## src/rtl/pla_sweep_profiler.sv

```systemverilog
// Drives every PLA input vector (binary or Gray order) and counts per-output toggles.
// Latency: 2 cycles per vector (drive, then settle/sample); 2^NIN*2 + 1 cycles start to done.
// Backpressure: none; start is honoured only when idle, and abort cancels a sweep within one edge.
module pla_sweep_profiler #(
    parameter int NIN   = 5,
    parameter int NOUT  = 14,
    parameter int CNT_W = 8
) (
    input  logic               clk,
    input  logic               rst,
    input  logic               start,
    input  logic               mode,
    input  logic               abort,
    output logic [NIN-1:0]     pla_in,
    input  logic [NOUT-1:0]    pla_out,
    output logic               busy,
    output logic               done,
    input  logic [3:0]         rd_idx,
    output logic [CNT_W-1:0]   rd_cnt,
    output logic [CNT_W+3:0]   total_toggles
);

    localparam int TW  = CNT_W + 4;
    localparam int TW1 = TW + 1;
    localparam int PW  = $clog2(NOUT + 1);
    localparam logic [NIN-1:0]   LAST_VEC = '1;
    localparam logic [CNT_W-1:0] CNT_MAX  = '1;

    typedef enum logic [1:0] {
        S_IDLE   = 2'd0,
        S_DRIVE  = 2'd1,
        S_SAMPLE = 2'd2,
        S_DONE   = 2'd3
    } state_t;

    state_t state, state_nxt;

    logic [NIN-1:0]   vec;
    logic [NIN-1:0]   vec_nxt;
    logic [NOUT-1:0]  prev;
    logic [NOUT-1:0]  diff;
    logic             mode_q;
    logic [CNT_W-1:0] cnt [NOUT];
    logic [PW-1:0]    pop;
    logic [TW:0]      total_sum;
    logic [TW-1:0]    total_sat;
    logic             accept;
    logic             sample_upd;

    function automatic logic [NIN-1:0] seq_of(input logic [NIN-1:0] i, input logic gray);
        return gray ? (i ^ (i >> 1)) : i;
    endfunction

    always_ff @(posedge clk or posedge rst) begin
        if (rst) begin
            state <= S_IDLE;
        end else begin
            state <= state_nxt;
        end
    end

    // abort outranks every other transition, including a start seen in IDLE
    always_comb begin
        state_nxt  = state;
        accept     = 1'b0;
        sample_upd = 1'b0;
        case (state)
            S_IDLE: begin
                if (start && !abort) begin
                    state_nxt = S_DRIVE;
                    accept    = 1'b1;
                end
            end
            S_DRIVE: begin
                state_nxt = abort ? S_IDLE : S_SAMPLE;
            end
            S_SAMPLE: begin
                if (abort) begin
                    state_nxt = S_IDLE;
                end else begin
                    sample_upd = 1'b1;
                    state_nxt  = (vec == LAST_VEC) ? S_DONE : S_DRIVE;
                end
            end
            S_DONE: begin
                state_nxt = S_IDLE;
            end
            default: begin
                state_nxt = S_IDLE;
            end
        endcase
    end

    assign busy    = (state == S_DRIVE) || (state == S_SAMPLE);
    assign done    = (state == S_DONE);
    assign diff    = pla_out ^ prev;
    assign vec_nxt = vec + NIN'(1);

    always_comb begin
        pop = '0;
        for (int k = 0; k < NOUT; k++) begin
            pop = pop + PW'(diff[k]);
        end
    end

    assign total_sum = {1'b0, total_toggles} + TW1'(pop);
    assign total_sat = total_sum[TW] ? '1 : total_sum[TW-1:0];

    // vector 0 only seeds prev; toggles are counted from vector 1 onward
    always_ff @(posedge clk or posedge rst) begin
        if (rst) begin
            vec           <= '0;
            pla_in        <= '0;
            prev          <= '0;
            mode_q        <= 1'b0;
            total_toggles <= '0;
            for (int k = 0; k < NOUT; k++) begin
                cnt[k] <= '0;
            end
        end else if (accept) begin
            vec           <= '0;
            pla_in        <= seq_of('0, mode);
            mode_q        <= mode;
            total_toggles <= '0;
            for (int k = 0; k < NOUT; k++) begin
                cnt[k] <= '0;
            end
        end else if (sample_upd) begin
            prev <= pla_out;
            if (vec != '0) begin
                total_toggles <= total_sat;
                for (int k = 0; k < NOUT; k++) begin
                    if (diff[k] && (cnt[k] != CNT_MAX)) begin
                        cnt[k] <= cnt[k] + CNT_W'(1);
                    end
                end
            end
            if (vec != LAST_VEC) begin
                vec    <= vec_nxt;
                pla_in <= seq_of(vec_nxt, mode_q);
            end
        end
    end

    always_comb begin
        rd_cnt = '0;
        if (int'(rd_idx) < NOUT) begin
            rd_cnt = cnt[rd_idx];
        end
    end

endmodule

```

## config.mk

```make
export PLATFORM = ihp-sg13g2
export DESIGN_NAME = pla_sweep_profiler
export DESIGN_NICKNAME = d
export VERILOG_FILES = /design/src/rtl/pla_sweep_profiler.sv
export SDC_FILE = /design/constraint.sdc
export NUM_CORES = 1
export LEC_CHECK = 0
export BUFFER_PORTS_ARGS = -buffer_cell sg13g2_buf_2
export CAP_MARGIN = 20
export CORE_MARGIN = 35
export CORE_UTILIZATION = 50
export CTS_CLUSTER_DIAMETER = 50
export DETAILED_ROUTE_END_ITERATION = 10
export PLACE_DENSITY_LB_ADDON = 0.3
export SLEW_MARGIN = 20
export SYNTH_ARGS = -nofsm -noshare
export SYNTH_HDL_FRONTEND = slang
export SYNTH_SLANG_ARGS = --single-unit
```

## constraint.sdc

```tcl
create_clock -name clk -period 10.5 [get_ports clk]
set_input_delay 2.1 -clock clk [delete_from_list [all_inputs] [get_ports clk]]
set_output_delay 2.1 -clock clk [all_outputs]
set_load 0.02 [all_outputs]
```

## ihp-sg13g2_excerpts/config.mk

```make
# Excerpt of ihp-sg13g2/config.mk
# The design's config.mk overrides what is set with ?=.
export DONT_USE_CELLS += \
sg13g2_lgcp_1 \
sg13g2_sighold \
sg13g2_slgcp_1 \
sg13g2_dfrbp_2
export CORE_MARGIN ?= 17.5
export PLACE_DENSITY ?= 0.65
export MIN_ROUTING_LAYER    ?= Metal2
export MAX_ROUTING_LAYER    ?= Metal5
```

## ihp-sg13g2_excerpts/tech.lef

```lef
# Excerpt of ihp-sg13g2/lef/sg13g2_tech.lef
LAYER Metal1
  TYPE ROUTING ;
  DIRECTION HORIZONTAL ;
  PITCH 0.42 ;
  WIDTH 0.16 ;
END Metal1
LAYER Metal2
  TYPE ROUTING ;
  DIRECTION VERTICAL ;
  PITCH 0.48 ;
  WIDTH 0.20 ;
END Metal2
LAYER Metal3
  TYPE ROUTING ;
  DIRECTION HORIZONTAL ;
  PITCH 0.42 ;
  WIDTH 0.20 ;
END Metal3
LAYER Metal4
  TYPE ROUTING ;
  DIRECTION VERTICAL ;
  PITCH 0.48 ;
  WIDTH 0.20 ;
END Metal4
LAYER Metal5
  TYPE ROUTING ;
  DIRECTION HORIZONTAL ;
  PITCH 0.42 ;
  WIDTH 0.20 ;
END Metal5
# Excerpt of ihp-sg13g2/lef/sg13g2_stdcell.lef
SITE CoreSite
  CLASS CORE ;
  SIZE 0.48 BY 3.78 ;
END CoreSite
```

## ihp-sg13g2_excerpts/setRC.tcl

```tcl
# Excerpt of ihp-sg13g2/setRC.tcl
# Resistance in kohm and capacitance in pF, per um of wire. Final timing uses extracted values instead.
set_layer_rc -layer Metal2 -resistance 2.53519E-03 -capacitance 1.69121E-04
set_layer_rc -layer Metal3 -resistance 1.54329E-03 -capacitance 1.82832E-04
set_layer_rc -layer Metal4 -resistance 6.31424E-04 -capacitance 1.66454E-04
set_layer_rc -layer Metal5 -resistance 6.84051E-04 -capacitance 8.57431E-05
set_wire_rc -signal -resistance 2.07259E-03 -capacitance 1.73072E-04
set_wire_rc -clock -resistance 2.48603E-03 -capacitance 1.44812E-04
```

## ihp-sg13g2_excerpts/cells.lib

```liberty
/* Parts of the Liberty data used for synthesis and timing (excerpt, values as in the source).
   Cells: for some kinds of gate, the type with the most instances after synthesis of run 1. Some
   cells of the worst setup path after layout of run 1 are included. Delay tables are given for some
   arcs of that path, cut to the rows and columns near its slews and loads. Where several tables fit
   an arc's edges, the slowest sets its delay; tables that set no delay on this path are left out.
   Everything else is left out. */
/* ihp-sg13g2/lib/sg13g2_stdcell_typ_1p20V_25C.lib */
library (sg13g2_stdcell_typ_1p20V_25C) {
  delay_model : table_lookup;
  capacitive_load_unit (1,pf);
  leakage_power_unit : "1pW";
  time_unit : "1ns";
  voltage_unit : "1V";
  nom_temperature : 25;
  nom_voltage : 1.2;
  operating_conditions (sg13g2_stdcell_typ_1p20V_25C) {
    process : 1;
    temperature : 25;
    voltage : 1.2;
  }
  lu_table_template (TIMING_DELAY_7x7ds1) {
    variable_1 : input_net_transition;
    variable_2 : total_output_net_capacitance;
  }
  cell (sg13g2_a21oi_1) {
    area : 9.072;
    pin (Y) {
      direction : "output";
      function : "!((A1*A2)+B1)";
      max_capacitance : 0.3;
      timing () {
        related_pin : "A2";
        timing_sense : negative_unate;
        timing_type : combinational;
        cell_rise (TIMING_DELAY_7x7ds1) {
          index_1 ("0.0186, 0.0966, 0.174");
          index_2 ("0.001, 0.0234");
          values ( \
            "0.0549455, 0.186451", \
            "0.0831245, 0.219637", \
            "0.100136, 0.247476" \
          );
        }
      }
    }
    pin (A1) {
      direction : "input";
      capacitance : 0.00301392;
    }
    pin (A2) {
      direction : "input";
      capacitance : 0.00304949;
    }
    pin (B1) {
      direction : "input";
      capacitance : 0.00287829;
    }
  }
  cell (sg13g2_a22oi_1) {
    area : 10.8486;
    pin (Y) {
      direction : "output";
      function : "!((A1*A2)+(B1*B2))";
      max_capacitance : 0.3;
      timing () {
        related_pin : "B2";
        timing_sense : negative_unate;
        timing_type : combinational;
        when : "(A1 * !A2)";
        cell_fall (TIMING_DELAY_7x7ds1) {
          index_1 ("0.174, 0.3294");
          index_2 ("0.001, 0.0234");
          values ( \
            "0.0741788, 0.206527", \
            "0.0935818, 0.263053" \
          );
        }
      }
    }
    pin (A1) {
      direction : "input";
      capacitance : 0.00310361;
    }
    pin (A2) {
      direction : "input";
      capacitance : 0.00309569;
    }
    pin (B1) {
      direction : "input";
      capacitance : 0.00303787;
    }
    pin (B2) {
      direction : "input";
      capacitance : 0.00301539;
    }
  }
  cell (sg13g2_buf_1) {
    area : 7.2576;
    pin (X) {
      direction : "output";
      function : "A";
      max_capacitance : 0.3;
      timing () {
        related_pin : "A";
        timing_sense : positive_unate;
        timing_type : combinational;
        cell_rise (TIMING_DELAY_7x7ds1) {
          index_1 ("0.0966, 0.174");
          index_2 ("0.039, 0.0648, 0.108");
          values ( \
            "0.192875, 0.26469, 0.385024", \
            "0.214343, 0.286279, 0.406452" \
          );
        }
      }
    }
    pin (A) {
      direction : "input";
      capacitance : 0.00226339;
    }
  }
  cell (sg13g2_buf_2) {
    area : 9.072;
    pin (X) {
      direction : "output";
      function : "A";
      max_capacitance : 0.6;
      timing () {
        related_pin : "A";
        timing_sense : positive_unate;
        timing_type : combinational;
        cell_rise (TIMING_DELAY_7x7ds1) {
          index_1 ("0.0186, 0.0966, 0.174");
          index_2 ("0.001, 0.0468, 0.078");
          values ( \
            "0.0560683, 0.126202, 0.169967", \
            "0.0935084, 0.164723, 0.20844", \
            "0.117733, 0.190429, 0.234213" \
          );
        }
      }
    }
    pin (A) {
      direction : "input";
      capacitance : 0.00261926;
    }
  }
  cell (sg13g2_dfrbpq_1) {
    area : 48.9888;
    cell_leakage_power : 510.516;
    pin (Q) {
      direction : "output";
      function : "IQ";
      max_capacitance : 0.3;
    }
    pin (CLK) {
      direction : "input";
      capacitance : 0.00276968;
    }
    pin (D) {
      direction : "input";
      capacitance : 0.00141962;
    }
    pin (RESET_B) {
      direction : "input";
      capacitance : 0.00508666;
    }
    ff (IQ,IQN) {
      clear : "RESET_B'";
      clocked_on : "CLK";
      next_state : "D";
    }
  }
  cell (sg13g2_inv_1) {
    area : 5.4432;
    pin (Y) {
      direction : "output";
      function : "!(A)";
      max_capacitance : 0.3;
      timing () {
        related_pin : "A";
        timing_sense : negative_unate;
        timing_type : combinational;
        cell_fall (TIMING_DELAY_7x7ds1) {
          index_1 ("0.174, 0.3294, 0.6408, 1.263");
          index_2 ("0.001, 0.0234");
          values ( \
            "0.0504068, 0.151895", \
            "0.0639681, 0.20284", \
            "0.0825663, 0.278092", \
            "0.10692, 0.382434" \
          );
        }
      }
    }
    pin (A) {
      direction : "input";
      capacitance : 0.00286745;
    }
  }
  cell (sg13g2_nor2_1) {
    area : 7.2576;
    cell_leakage_power : 82.9235;
    pin (Y) {
      direction : "output";
      function : "!(A+B)";
      max_capacitance : 0.3;
      timing () {
        related_pin : "B";
        timing_sense : negative_unate;
        timing_type : combinational;
        cell_rise (TIMING_DELAY_7x7ds1) {
          index_1 ("0.0186, 0.0966");
          index_2 ("0.001, 0.0234, 0.039");
          values ( \
            "0.0354437, 0.167884, 0.257977", \
            "0.0583183, 0.203188, 0.293381" \
          );
        }
      }
    }
    pin (A) {
      direction : "input";
      capacitance : 0.00304068;
    }
    pin (B) {
      direction : "input";
      capacitance : 0.00291906;
    }
  }
  cell (sg13g2_xor2_1) {
    area : 14.5152;
    cell_leakage_power : 184.817;
    pin (X) {
      direction : "output";
      function : "(A^B)";
      max_capacitance : 0.3;
    }
    pin (A) {
      direction : "input";
      capacitance : 0.00574527;
    }
    pin (B) {
      direction : "input";
      capacitance : 0.00513561;
    }
  }
}
```

# --- Word level (Yosys, flattened, before mapping) ---
# Cells that the tools add are included.
op_classes:
  addsub: 29
  n_lt_le_gt_ge: 2
  eq_ne: 20
  n_mux: 41
  bitwise: 4
  reduce_logical: 53
ops:
  columns: ["cell", "n"]
  rows:
  - ["$mux W112", 3]
  - ["$mux W8", 17]
  - ["$add A8 B1 Y8 const B", 14]
  - ["$ne A8 B8 Y1 const B", 14]
  - ["$mux W12", 4]
  - ["$reduce_and A3 Y1", 14]
  - ["$add A4 B1 Y4", 10]
  - ["$mux W5", 7]
  - ["$reduce_bool A2 Y1", 17]
  - ["$bmux W8 S4", 1]
  - ["$logic_and A1 B1 Y1", 15]
  - ["$xor A14 B14 Y14", 1]
  - ["$add A12 B4 Y13", 1]
  - ["$mux W2", 4]
  - ["$pmux W2 S4", 1]
  - ["$reduce_and A2 Y1", 3]
  - ["$add A5 B1 Y5 const B", 1]
  - ["$eq A5 B5 Y1 const B", 1]
  - ["$ge A5 B5 Y1 const B", 1]
  - ["$ne A5 B5 Y1 const B", 1]
  - ["$not A4 Y5", 1]
  - ["$reduce_bool A5 Y1", 1]
  - ["$xor A5 B4 Y5", 1]
  - ["$add A3 B1 Y4", 1]
  - ["11 further kinds", 15]
word_totals:
  register_bits: 151
  in_bits: 23
  out_inout_bits: 27
  wordCells: 169

# --- Depth between registers and ports, before layout ---
# Gate-level depths: netlist of run 1.
depth:
  ltp_word: 19
  depth_mapped: 14

# --- Worst setup path after synthesis of run 1 ---
# No wires, ideal clock.
synth_timing:
  kind: "input-to-output"
  start: "in rd_idx[2]"
  end: "out rd_cnt[0]"
  t_arrival_ps: 3446
  setup_slack_ps: 4954
  path_stages: 6
  path_cell_list: "buf_1 buf_1 inv_1 nor2_1 a22oi_1 a21oi_1"
synth_via:
  elab_chain_cells: 5
synth_rtl:
  columns: ["item", "line", "text"]
  rows:
  - ["start: declaration", "18", "input logic [3:0] rd_idx,"]
  - ["$not A4 Y5 (implied by the code)", "148", "rd_cnt = cnt[rd_idx];"]
  - ["$bmux W8 S4", "148", null]
  - ["$mux W8 (implied by the code) (2 in series)", "148", null]
  - ["$mux W8 (*)", "147", "if (int'(rd_idx) < NOUT) begin"]
  - ["end: declaration", "19", "output logic [CNT_W-1:0] rd_cnt,"]
# Every way passes the cells marked *; elsewhere a longest branch is shown, timed or not. The select of a mux whose other input is x is not followed.

# --- Final worst setup path of run 1 ---
layout_timing:
  start: "in rd_idx[2]"
  end: "out rd_cnt[7]"
# The elaborated chain is that of the path after synthesis.

# --- Cells and area after synthesis of run 1, for the excerpt's cell types ---
synth_cell_usage:
  columns: ["cell_type", "n", "total_area_um2"]
  rows:
  - ["nor2_1", 153, 1110.4]
  - ["dfrbpq_1", 150, 7348.3]
  - ["xor2_1", 77, 1117.7]
  - ["buf_1", 59, 428.2]
  - ["a21oi_1", 50, 453.6]
  - ["inv_1", 19, 103.4]
  - ["a22oi_1", 11, 119.3]
  - ["buf_2", 4, 36.3]
  - ["types not in the excerpt (30)", 428, 5595.6]
  - ["total", 951, 16312.9]

# --- Worst setup path after layout of run 1, arc by arc ---
# Extracted parasitics: loads include the wires, and delays are computed at the effective capacitance, not at the whole load.
layout_launch:
  kind: "input-to-output"
  input_arrival_ns: 2.1000
layout_arcs:
  columns: ["cell_type", "pins", "edges", "wire_delay_in_ns", "in_slew_ns", "fanout", "load_pF", "arc_delay_ns"]
  rows:
  - ["buf_2", "A->X", "rise->rise", 0.0004, 0.0008, 6, 0.0586, 0.1330]
  - ["buf_1", "A->X", "rise->rise", 0.0014, 0.1256, 5, 0.0410, 0.2064]
  - ["buf_1", "A->X", "rise->rise", 0.0003, 0.1724, 8, 0.0843, 0.3392]
  - ["inv_1", "A->Y", "rise->fall", 0.0016, 0.3462, 2, 0.0094, 0.1180]
  - ["nor2_1", "B->Y", "fall->rise", 0.0001, 0.0885, 8, 0.0374, 0.2798]
  - ["a22oi_1", "B2->Y", "rise->fall", 0.0009, 0.3169, 1, 0.0044, 0.1172]
  - ["a21oi_1", "A2->Y", "fall->rise", 0.0000, 0.1065, 1, 0.0069, 0.1219]
  - ["buf_2", "A->X", "rise->rise", 0.0001, 0.0873, 1, 0.0279, 0.1305]
layout_path_end:
  t_arrival_ns: 3.5514
  required_time_ns: 8.4000
  setup_slack_ns: 4.8486

==> implementation parameters, run 1 <==
Parameter                              Value

Setup path
  Critical path arrival ... 3.55 ns
  Start of the worst register-to-register path ... prev[2]
  Maximum fanout encountered on the critical timing path ... 8
  Worst Path Class, Setup ... primary input to output port
  Worst-path cell with the longest stage delay ... sg13g2_buf_1
  Critical Path, Cell by Cell ... buf_2 > buf_1 > buf_1 > inv_1 > nor2_1 > a22oi_1 > a21oi_1 > buf_2
  Required time of the critical path ... 8.40 ns
  Reg-to-reg slack, setup ... 7.46 ns
  Kind of cell adding the most delay to the critical path ... buffers and inverters
  Delay of the slowest cell on the worst path ... 0.34 ns
  Nature of the critical path endpoint ... output port
  Startpoint types ... primary input
  End of the worst register-to-register path ... total_toggles[9]
  Buf/Inv on CP ... 5
  Number of cells on the worst reg-to-reg path ... 13

GRT
  Largest net degree at the start of global routing ... 17
  Vias in the first global route ... 6,958
  GRT Total Usage ... 6.29%
  GR Overflow Total ... 0
  Wire length of the first global-routing pass ... 46.5 mm
  Initial antenna violation count ... 0

Power and ir drop
  Total power after layout ... 2.04 mW
  Flop pwr share ... 40.4%
  Pwr/cell area ... 112 nW/um^2
  Leak ... 973 nW
  Internal power ... 1.51 mW
  Fraction of power spent switching nets ... 25.8%
  Part of the power in the clock network ... 32.0%
  Part of the power in combinational logic ... 27.6%
  Net switching component of the power ... 0.528 mW
  Highest ir drop seen on vdd ... 7740 uV

Min path
  Hold Path End ... pla_in[2]
  Hold wc startpoint ... pla_in[2]
  WHS Path Cells ... 2
  Worst hold path type ... flip-flop to flip-flop

Detailed routing
  Total routed wirelength ... 29.7 mm
  Violation count after the first detailed-routing iteration ... 398
  Routed vias ... 6,878
  Average vias per placed instance ... 6.53
  Post-DR wirelength/cell ... 28.2 um
  Remaining number of nets flagged by the antenna check after routing ... 0
  Residual DRC ... 0
  First-pass detailed-route iteration total ... 4

STA
  Slew HR ... 80.6%
  Hold Fails Final Rpt ... 0
  RSZ-0062 raised after global routing ... false
  FMAX ... 177 MHz
  Sum Neg Setup Slack ... 0 ns
  Shortest clock period the worst path allows after layout ... 5.65 ns
  # setup viols final ... 0
  Fin. max-slew vios ... 0
  Transition at the pin with the smallest max-transition slack ... 0.487 ns
  Fin Clk Skew ... 0.0121 ns
  Tcrit/Tclk final ... 53.8%
  Number of max-fanout violations in the final report ... 1

Run status
  Outcome ... finished, violations left
  Violated checks ... max-fanout violations

Synth
  Top-area cell type share of the netlist area ... 45.0%
  Portion of the post-synthesis area used by sequential elements ... 45.0%
  Post-Syn Instances ... 951
  Netlist area before placement ... 16,300 um^2
  Count of warnings emitted by yosys ... 1
  Cell taking the most area after synthesis ... sg13g2_dfrbpq_1
  Unique masters post-synth ... 38
  Mean instance size in the synthesized netlist ... 17.2 um^2
  Most instantiated flip-flop cell in the synthesis netlist ... sg13g2_dfrbpq_1
  Post-Syn Nets ... 974
  Number of flip-flops and latches in the synthesized netlist ... 150
  Most area-consuming cells after synthesis ... sg13g2_dfrbpq_1 (45%), sg13g2_xor2_1 (6.9%), sg13g2_nor2_1 (6.8%)

Clocking
  Number of buffers inserted during clock tree synthesis ... 49
  Number of instances resized during post-cts repair ... 0
  Clock transition at path regs ... 0.03 ns
  Clk buf depth ... 3
  H-tree depth ... 5
  Total setup buffers inserted after CTS ... 0
  Root Buffer Master ... sg13g2_buf_8
  Worst-skew pair later-pin latency ... 0.37 ns
  Clock sink count ... 150
  CTS tree ... built
  Count of hold buffers inserted by post-cts repair ... 0

Place
  Port Buf Inserts ... 49
  Detailed-placement wirelength estimate ... 22.9 mm
  Final GP Congestion ... 0.508

Floorplanning
  Die extent in x ... 251 um
  Total I/O pin count ... 50
  Floorplan die area ... 62,800 um^2
  Initial cell density of the core ... 50.9%
  Die height ... 251 um
  Site Rows ... 47
  Tapcells ... 0
  Core Footprint ... 32,100 um^2

Layout
  Final layout net count ... 1,068
  Layout Area Growth over Synthesis ... 11.3%
  Final antenna diode count ... 0
  Fraction of layout cells with a size suffix above 1 ... 10.5%
  Most common cell after layout, fill and taps aside ... sg13g2_nor2_1
  Most frequent cells in the layout ... sg13g2_nor2_1 (153), sg13g2_dfrbpq_1 (150), sg13g2_xor2_1 (77)

Flow run
  Max-cap viol count ... 0
## power groups by stage
stage | sequential, mW | clock (mW) | combinational, mW
after global placement | 0.831 | 0 | 0.553
after detailed placement | 0.832 | 0 | 0.559
after global routing | 0.828 | 0.689 | 0.625
after floorplan | 0.833 | 0 | 0.472
after CTS | 0.826 | 0.660 | 0.563
final | 0.826 | 0.654 | 0.563
## synth_stat cells, types with 2 or more instances
| master | instances |
|---|---|
| sg13g2_buf_1 | 59 |
| sg13g2_a21o_1 | 4 |
| sg13g2_a21oi_2 | 2 |
| sg13g2_mux2_2 | 4 |
| sg13g2_mux2_1 | 35 |
| sg13g2_and4_1 | 13 |
| sg13g2_nand2b_1 | 12 |
| sg13g2_nand2_1 | 61 |
| sg13g2_and2_1 | 17 |
| sg13g2_dfrbpq_1 | 150 |
| sg13g2_nor2_1 | 153 |
| sg13g2_buf_8 | 4 |
| sg13g2_nand3_1 | 56 |
| sg13g2_xor2_1 | 77 |
| sg13g2_nor4_1 | 4 |
| sg13g2_o21ai_1 | 18 |
| sg13g2_a22oi_1 | 11 |
| sg13g2_mux4_1 | 24 |
| sg13g2_a221oi_1 | 10 |
| sg13g2_and4_2 | 3 |
| sg13g2_or4_1 | 3 |
| sg13g2_xnor2_1 | 70 |
| sg13g2_or3_1 | 2 |
| sg13g2_a21oi_1 | 50 |
| sg13g2_buf_2 | 4 |
| sg13g2_inv_1 | 19 |
| sg13g2_buf_4 | 4 |
| sg13g2_nor3_1 | 23 |
| sg13g2_or2_1 | 7 |
| sg13g2_and3_1 | 13 |
| sg13g2_nand4_1 | 15 |
| sg13g2_nor2b_1 | 18 |
## cell type report
cell class / count / area [um^2]
Fill cell: 1697 / 13900
Multi-Input combinational cell: 710 / 8230
Sequential cell: 150 / 7350
Clock buffer: 49 / 1500
Timing Repair Buffer: 115 / 924
Inverter: 19 / 103
Clock inverter: 10 / 54.4
## cells by family after synthesis
family / after synthesis / share of synthesized area [%]
and+or+nand+nor: 405 / 21.5
DFF: 150 / 45.0
AOI/OAI and AO/OA: 95 / 5.89
muxes: 63 / 9.99
buffers and inverters: 91 / 4.50
xor gates and xnor gates: 147 / 13.1
## sequential cells by signal, summed over array words and instances (netlist names)
| name | flops |
|---|---|
| mode_q | 1 |
| total_toggles | 12 |
| state | 2 |
| prev | 14 |
| pla_in | 5 |
| cnt | 112 |
| vec | 4 |
## worst max path at each step
stage / startpoint / end / slack (ns) / cells past startpoint
3_5_place_dp: rd_idx[2] / rd_cnt[7] / 4.87 / 8
6_report: rd_idx[2] / rd_cnt[7] / 4.85 / 8
3_3_place_gp: rd_idx[2] / rd_cnt[7] / 4.94 / 8
5_1_grt: rd_idx[2] / rd_cnt[0] / 4.73 / 8
2_1_floorplan: rd_idx[2] / rd_cnt[0] / 4.95 / 6
4_1_cts: rd_idx[2] / rd_cnt[7] / 4.88 / 8
## layer usage
layer   track usage [%]  wire (um)  vias to the layer above
Metal4            0.159        773                        0
Metal1                -          -                     3576
Metal2             15.5      15600                     3202
Metal5                0          0                        -
Metal3             10.0      13300                      100
## worst reg2reg max path, stage delays in order, from the launching register on
cell	delay, ns
sg13g2_dfrbpq_1	0.21
sg13g2_xnor2_1	0.30
sg13g2_xnor2_1	0.21
sg13g2_xor2_1	0.20
sg13g2_xnor2_1	0.26
sg13g2_mux2_2	0.25
sg13g2_nor2_1	0.19
sg13g2_o21ai_1	0.12
sg13g2_a221oi_1	0.27
sg13g2_a221oi_1	0.20
sg13g2_a21oi_2	0.19
sg13g2_buf_1	0.19
sg13g2_nand4_1	0.14
sg13g2_a221oi_1	0.17
## metrics by stage
stage / std cells / setup WS, ns / util, % / instance area (um^2) / hold slack [ns]
after floorplan: 951 / 4.95 / - / 16300 / 0.270
after detailed placement: 994 / 4.87 / 51.8 / 16600 / 0.282
after global routing: 1053 / 4.73 / 56.6 / 18200 / 0.300
final: 1053 / 4.85 / 56.6 / 18200 / 0.284
after CTS: 1053 / 4.88 / 56.6 / 18200 / 0.289
after global placement: 994 / 4.94 / 51.8 / 16600 / 0.282
(Power assumes the default switching activity.)
==> run 2: changes to the inputs <==
clock period = 5.5 ns   (was 10.5 ns; I/O delays follow)
==> run 2 against run 1 <==
Effect of this change:
- the run still ends with max-fanout violations unresolved
- die area stayed put
- worst hold slack better by 0.0052 ns
- first-iteration DRC count down 13%
- cell area fell by 0.12%
- largest cell class unchanged
- highest routed layer unchanged
==> implementation parameters, run 2 (synthesis results as in run 1) <==
Parameter                              Value

Min path
  Hold Path End ... pla_in[3]
  Hold wc startpoint ... pla_in[3]
  Worst hold path type ... flip-flop to flip-flop
  WHS Path Cells ... 2

Detailed routing
  Total routed wirelength ... 28.3 mm
  Post-DR wirelength/cell ... 27.0 um
  First-pass detailed-route iteration total ... 4
  Remaining number of nets flagged by the antenna check after routing ... 0
  Average vias per placed instance ... 6.34
  Residual DRC ... 0
  Violation count after the first detailed-routing iteration ... 348
  Routed vias ... 6,654

STA
  Number of max-fanout violations in the final report ... 1
  Tcrit/Tclk final ... 64.6%
  # setup viols final ... 0
  Slew HR ... 75.2%
  Sum Neg Setup Slack ... 0 ns
  Fin Clk Skew ... 0.0132 ns
  Hold Fails Final Rpt ... 0
  Hold Worst Slack ... 0.289 ns
  Fin. max-slew vios ... 0
  RSZ-0062 raised after global routing ... false
  Transition at the pin with the smallest max-transition slack ... 0.621 ns
  FMAX ... 282 MHz
  Shortest clock period the worst path allows after layout ... 3.55 ns

Layout
  Most frequent cells in the layout ... sg13g2_nor2_1 (153), sg13g2_dfrbpq_1 (150), sg13g2_xor2_1 (77)
  Layout Area Growth over Synthesis ... 11.2%
  Most common cell after layout, fill and taps aside ... sg13g2_nor2_1
  Fraction of layout cells with a size suffix above 1 ... 10.6%
  Leading registers by flop count ... cnt (112), prev (14), total_toggles (12)
  Final antenna diode count ... 0
  Final layout net count ... 1,065
  Top reg by flops ... cnt
  Flip-flop count of the largest register, all copies and words added ... 112

Setup path
  Critical path arrival ... 2.45 ns
  Cell repeated most along the worst path ... sg13g2_buf_1
  Critical Path, Cell by Cell ... buf_2 > buf_1 > buf_1 > buf_1 > mux2_1 > a22oi_1 > a21oi_1 > buf_2
  Number of cells on the worst reg-to-reg path ... 13
  Startpoint types ... primary input
  Required time of the critical path ... 4.40 ns
  Nature of the critical path endpoint ... output port
  Buf/Inv on CP ... 5
  Reg-to-reg slack, setup ... 2.57 ns
  End of the worst register-to-register path ... total_toggles[9]
  Kind of cell adding the most delay to the critical path ... buffers and inverters
  Worst Path Class, Setup ... primary input to output port
  Worst-path cell with the longest stage delay ... sg13g2_buf_1
  Delay of the slowest cell on the worst path ... 0.30 ns
  Maximum fanout encountered on the critical timing path ... 8
  Start of the worst register-to-register path ... prev[2]

Place
  Final GP Congestion ... 0.505
  Port Buf Inserts ... 49
  Detailed-placement wirelength estimate ... 21.8 mm

Clocking
  H-tree depth ... 5
  CTS tree ... built
  Number of buffers inserted during clock tree synthesis ... 49
  Clk buf depth ... 3
  Number of instances resized during post-cts repair ... 0
  Root Buffer Master ... sg13g2_buf_8
  Total setup buffers inserted after CTS ... 0
  Clock sink count ... 150
  Worst-skew pair later-pin latency ... 0.37 ns
  Count of hold buffers inserted by post-cts repair ... 0
  Clock transition at path regs ... 0.02 ns

GRT
  Vias in the first global route ... 6,880
  GRT Total Usage ... 6.05%
  GR Overflow Total ... 0
  Largest net degree at the start of global routing ... 17
  Initial antenna violation count ... 0
  Wire length of the first global-routing pass ... 44.9 mm

Power and ir drop
  Part of the power in combinational logic ... 27.4%
  Fraction of power spent switching nets ... 25.7%
  Net switching component of the power ... 0.997 mW
  Highest ir drop seen on vdd ... 6960 uV
  Part of the power in the clock network ... 32.0%
  Total power after layout ... 3.89 mW
  Pwr/cell area ... 214 nW/um^2
  Leak ... 977 nW
  Flop pwr share ... 40.5%
  Internal power ... 2.89 mW

Floorplanning
  Core Footprint ... 32,100 um^2
  Initial cell density of the core ... 50.9%
  Site Rows ... 47
  Floorplan die area ... 62,800 um^2
  Tapcells ... 0
  Die extent in x ... 251 um
  Total I/O pin count ... 50
  Die height ... 251 um

Flow run
  Max-cap viol count ... 0

Run status
  Violated checks ... max-fanout violations
  Outcome ... finished, violations left
==> run 2: worst max-delay path by stage <==
stage                                  end  slack, ns       start  cells after the start
after floorplan                     cnt[0]       1.64         rst                      1
after global placement    total_toggles[9]       1.81  pla_out[2]                     14
after detailed placement  total_toggles[9]       1.67  pla_out[2]                     14
after CTS                        rd_cnt[3]       1.93   rd_idx[0]                      8
after global routing      total_toggles[9]       1.66  pla_out[2]                     14
final                            rd_cnt[0]       1.95   rd_idx[0]                      8
==> run 2: area by class of cell <==
type / count / area, um^2
Fill cell: 1687 / 13900
Multi-Input combinational cell: 710 / 8230
Sequential cell: 150 / 7350
Clock buffer: 49 / 1500
Timing Repair Buffer: 112 / 902
Inverter: 19 / 103
Clock inverter: 10 / 54.4
==> run 2: power groups by stage <==
stage	clock network [mW]	registers, mW	logic, mW
after global routing	1.31	1.58	1.18
after global placement	0	1.59	1.05
after CTS	1.26	1.58	1.05
after floorplan	0	1.59	0.900
after detailed placement	0	1.59	1.04
final	1.25	1.58	1.07
==> run 2: per-layer routing <==
| metal | GRT usage [%] | vias to the layer above | routed length, um |
|---|---|---|---|
| Metal1 | - | 3562 | - |
| Metal5 | 0 | - | 0 |
| Metal2 | 14.5 | 2992 | 14600 |
| Metal3 | 10.1 | 100 | 13000 |
| Metal4 | 0.0552 | 0 | 703 |
==> run 2: worst min-delay path, cell delays in order (launching register included) <==
cell	delay (ns)
sg13g2_dfrbpq_1	0.17
sg13g2_nand2_1	0.04
sg13g2_o21ai_1	0.04
==> run 2: per-stage QoR <==
| step | setup WS, ns | area, um^2 | utilization, % | std cells |
|---|---|---|---|---|
| after floorplan | 1.64 | 16300 | - | 951 |
| after global placement | 1.81 | 16600 | 51.7 | 991 |
| after detailed placement | 1.67 | 16600 | 51.7 | 991 |
| after CTS | 1.93 | 18100 | 56.6 | 1050 |
| after global routing | 1.66 | 18100 | 56.6 | 1050 |
| final | 1.95 | 18100 | 56.6 | 1050 |
==> run 3: changes to the inputs <==
clock period = 3.2 ns   (was 5.5 ns; I/O delays follow)
==> run 3 against run 2 <==
Effect of this change:
- the flow still finishes with violations (max-fanout violations)
- core utilization rose by 0.32 points
- sequential cell count did not move
- clock power rose by 73%
- combinational power rose by 77%
- global-route usage rose by 0.16 points
- sequential power rose by 72%
- register-to-register slack got worse by 2.1 ns
- clock-buffer cell count did not move
- clock skew barely moved
- worst hold slack got worse by 0.0018 ns
- cell area rose by 0.57%
- final cell count rose by 1.2%
- critical endpoint is now total_toggles[9]
- largest power group unchanged
==> implementation parameters, run 3 (synthesis results as in run 1) <==
Parameter                              Value

Run status
  Violated checks ... max-fanout violations
  Outcome ... finished, violations left

Setup path
  Start of the worst register-to-register path ... prev[13]
  Worst Path Class, Setup ... primary input to flip-flop
  Startpoint types ... primary input
  Worst-path cell with the longest stage delay ... sg13g2_xnor2_1
  Critical Path, Cell by Cell ... buf_2 > xnor2_1 > xor2_1 > xnor2_1 > xnor2_1 > xor2_1 > a21oi_2 > nor3_1 > a221oi_1 > a221oi_1 > a21oi_2 > buf_1 > nand4_1 > a221oi_1
  Delay of the slowest cell on the worst path ... 0.27 ns
  Critical path arrival ... 3.03 ns
  Required time of the critical path ... 3.43 ns
  Reg-to-reg slack, setup ... 0.52 ns
  Setup crit start ... pla_out[10]
  Maximum fanout encountered on the critical timing path ... 5
  Nature of the critical path endpoint ... flip-flop

GRT
  Vias in the first global route ... 7,027
  Initial antenna violation count ... 0
  Wire length of the first global-routing pass ... 46.1 mm
  GR Overflow Total ... 0
  GRT Total Usage ... 6.21%
  Largest net degree at the start of global routing ... 17

STA
  RSZ-0062 raised after global routing ... false
  Slew HR ... 86.1%
  Hold Worst Slack ... 0.287 ns
  Tcrit/Tclk final ... 87.6%
  Fin Clk Skew ... 0.0134 ns
  Sum Neg Setup Slack ... 0 ns
  Transition at the pin with the smallest max-transition slack ... 0.349 ns
  FMAX ... 357 MHz
  # setup viols final ... 0
  Hold Fails Final Rpt ... 0
  Shortest clock period the worst path allows after layout ... 2.80 ns
  Fin. max-slew vios ... 0
  Number of max-fanout violations in the final report ... 1
  Worst setup slack after layout ... 0.397 ns

Floorplanning
  Die extent in x ... 251 um
  Core Footprint ... 32,100 um^2
  Site Rows ... 47
  Total I/O pin count ... 50
  Tapcells ... 0
  Floorplan die area ... 62,800 um^2
  Die height ... 251 um
  Initial cell density of the core ... 50.9%

Layout
  Flip-flop count of the largest register, all copies and words added ... 112
  Most common cell after layout, fill and taps aside ... sg13g2_nor2_1
  Non-filler instance count after layout ... 1,063
  Leading registers by flop count ... cnt (112), prev (14), total_toggles (12)
  Summed area of non-filler cells in the final layout ... 18,200 um^2
  Top reg by flops ... cnt
  Final layout net count ... 1,078
  Layout Area Growth over Synthesis ... 11.8%
  Most frequent cells in the layout ... sg13g2_nor2_1 (153), sg13g2_dfrbpq_1 (150), sg13g2_xor2_1 (77)
  Final antenna diode count ... 0
  Fraction of layout cells with a size suffix above 1 ... 10.9%

Detailed routing
  Violation count after the first detailed-routing iteration ... 287
  Residual DRC ... 0
  Routed vias ... 6,824
  First-pass detailed-route iteration total ... 4
  Average vias per placed instance ... 6.42
  Remaining number of nets flagged by the antenna check after routing ... 0
  Total routed wirelength ... 29.2 mm
  Post-DR wirelength/cell ... 27.5 um

Place
  Standard cell area after detailed placement ... 16,700 um^2
  Port Buf Inserts ... 49
  Detailed-placement wirelength estimate ... 22.3 mm
  Post-Place Setup Slack ... 0.0594 ns
  Final GP Congestion ... 0.503
  Placed Instances ... 1,004

Clocking
  Number of buffers inserted during clock tree synthesis ... 49
  Number of instances resized during post-cts repair ... 0
  Clock transition at path regs ... 0.03 ns
  Worst-skew pair later-pin latency ... 0.38 ns
  Clock sink count ... 150
  Root Buffer Master ... sg13g2_buf_8
  Clk buf depth ... 3
  Total setup buffers inserted after CTS ... 0
  Count of hold buffers inserted by post-cts repair ... 0
  CTS tree ... built
  H-tree depth ... 5

Power and ir drop
  Highest ir drop seen on vdd ... 20,600 uV
  Leak ... 971 nW
  Pwr/cell area ... 370 nW/um^2

Min path
  Worst hold path type ... flip-flop to flip-flop
  Hold wc startpoint ... pla_in[3]

Flow run
  Max-cap viol count ... 0
-- run 3: where the power goes --
| group | switching (mW) | internal (mW) | total [mW] |
|---|---|---|---|
| Clock | 0.664 | 1.49 | 2.16 |
| Combinational | 1.05 | 0.838 | 1.89 |
| Sequential | 0.0546 | 2.66 | 2.71 |
| Total | 1.77 | 4.98 | 6.75 |
-- run 3: final cells by class --
cell class | count | area, um^2
multi-input cells | 710 | 8230
inverters | 19 | 105
clock inverters | 10 | 54.4
clock buffers | 49 | 1500
flip-flops and latches | 150 | 7350
repair buffers | 125 | 1000
fillers | 1695 | 13800
-- run 3: critical path: cells and delay by family --
kind	cells	cell delay [ns]
compound gates	5	0.84
xor+xnor	5	1.13
buf+inv	2	0.22
simple gates	2	0.20
-- run 3: per-stage QoR --
| stage | power (mW) | utilization [%] |
|---|---|---|
| 6_report | 6.75 | 56.9 |
| 3_3_place_gp | 4.57 | 52.0 |
| 5_1_grt | 7.05 | 56.9 |
| 4_1_cts | 6.75 | 56.9 |
| 2_1_floorplan | 4.27 | - |
| 3_5_place_dp | 4.57 | 52.0 |
-- run 3: worst paths after layout --
path	to	depth (start not counted)
setup / recovery	total_toggles[9]	14
hold / removal	pla_in[3]	2
setup reg to reg	total_toggles[9]	13
hold reg to reg	pla_in[3]	2
max in group asynchronous	cnt[12]	5
min in group asynchronous	cnt[108]	3
-- run 3: layer usage --
layer | share of wire (%) | vias up | track usage [%] | wire (um)
Metal1 | - | 3595 | - | -
Metal2 | 53 | 3139 | 14.8 | 15400
Metal3 | 46 | 90 | 10.3 | 13400
Metal4 | 1.4 | 0 | 0.110 | 423
Metal5 | 0 | - | 0 | 0
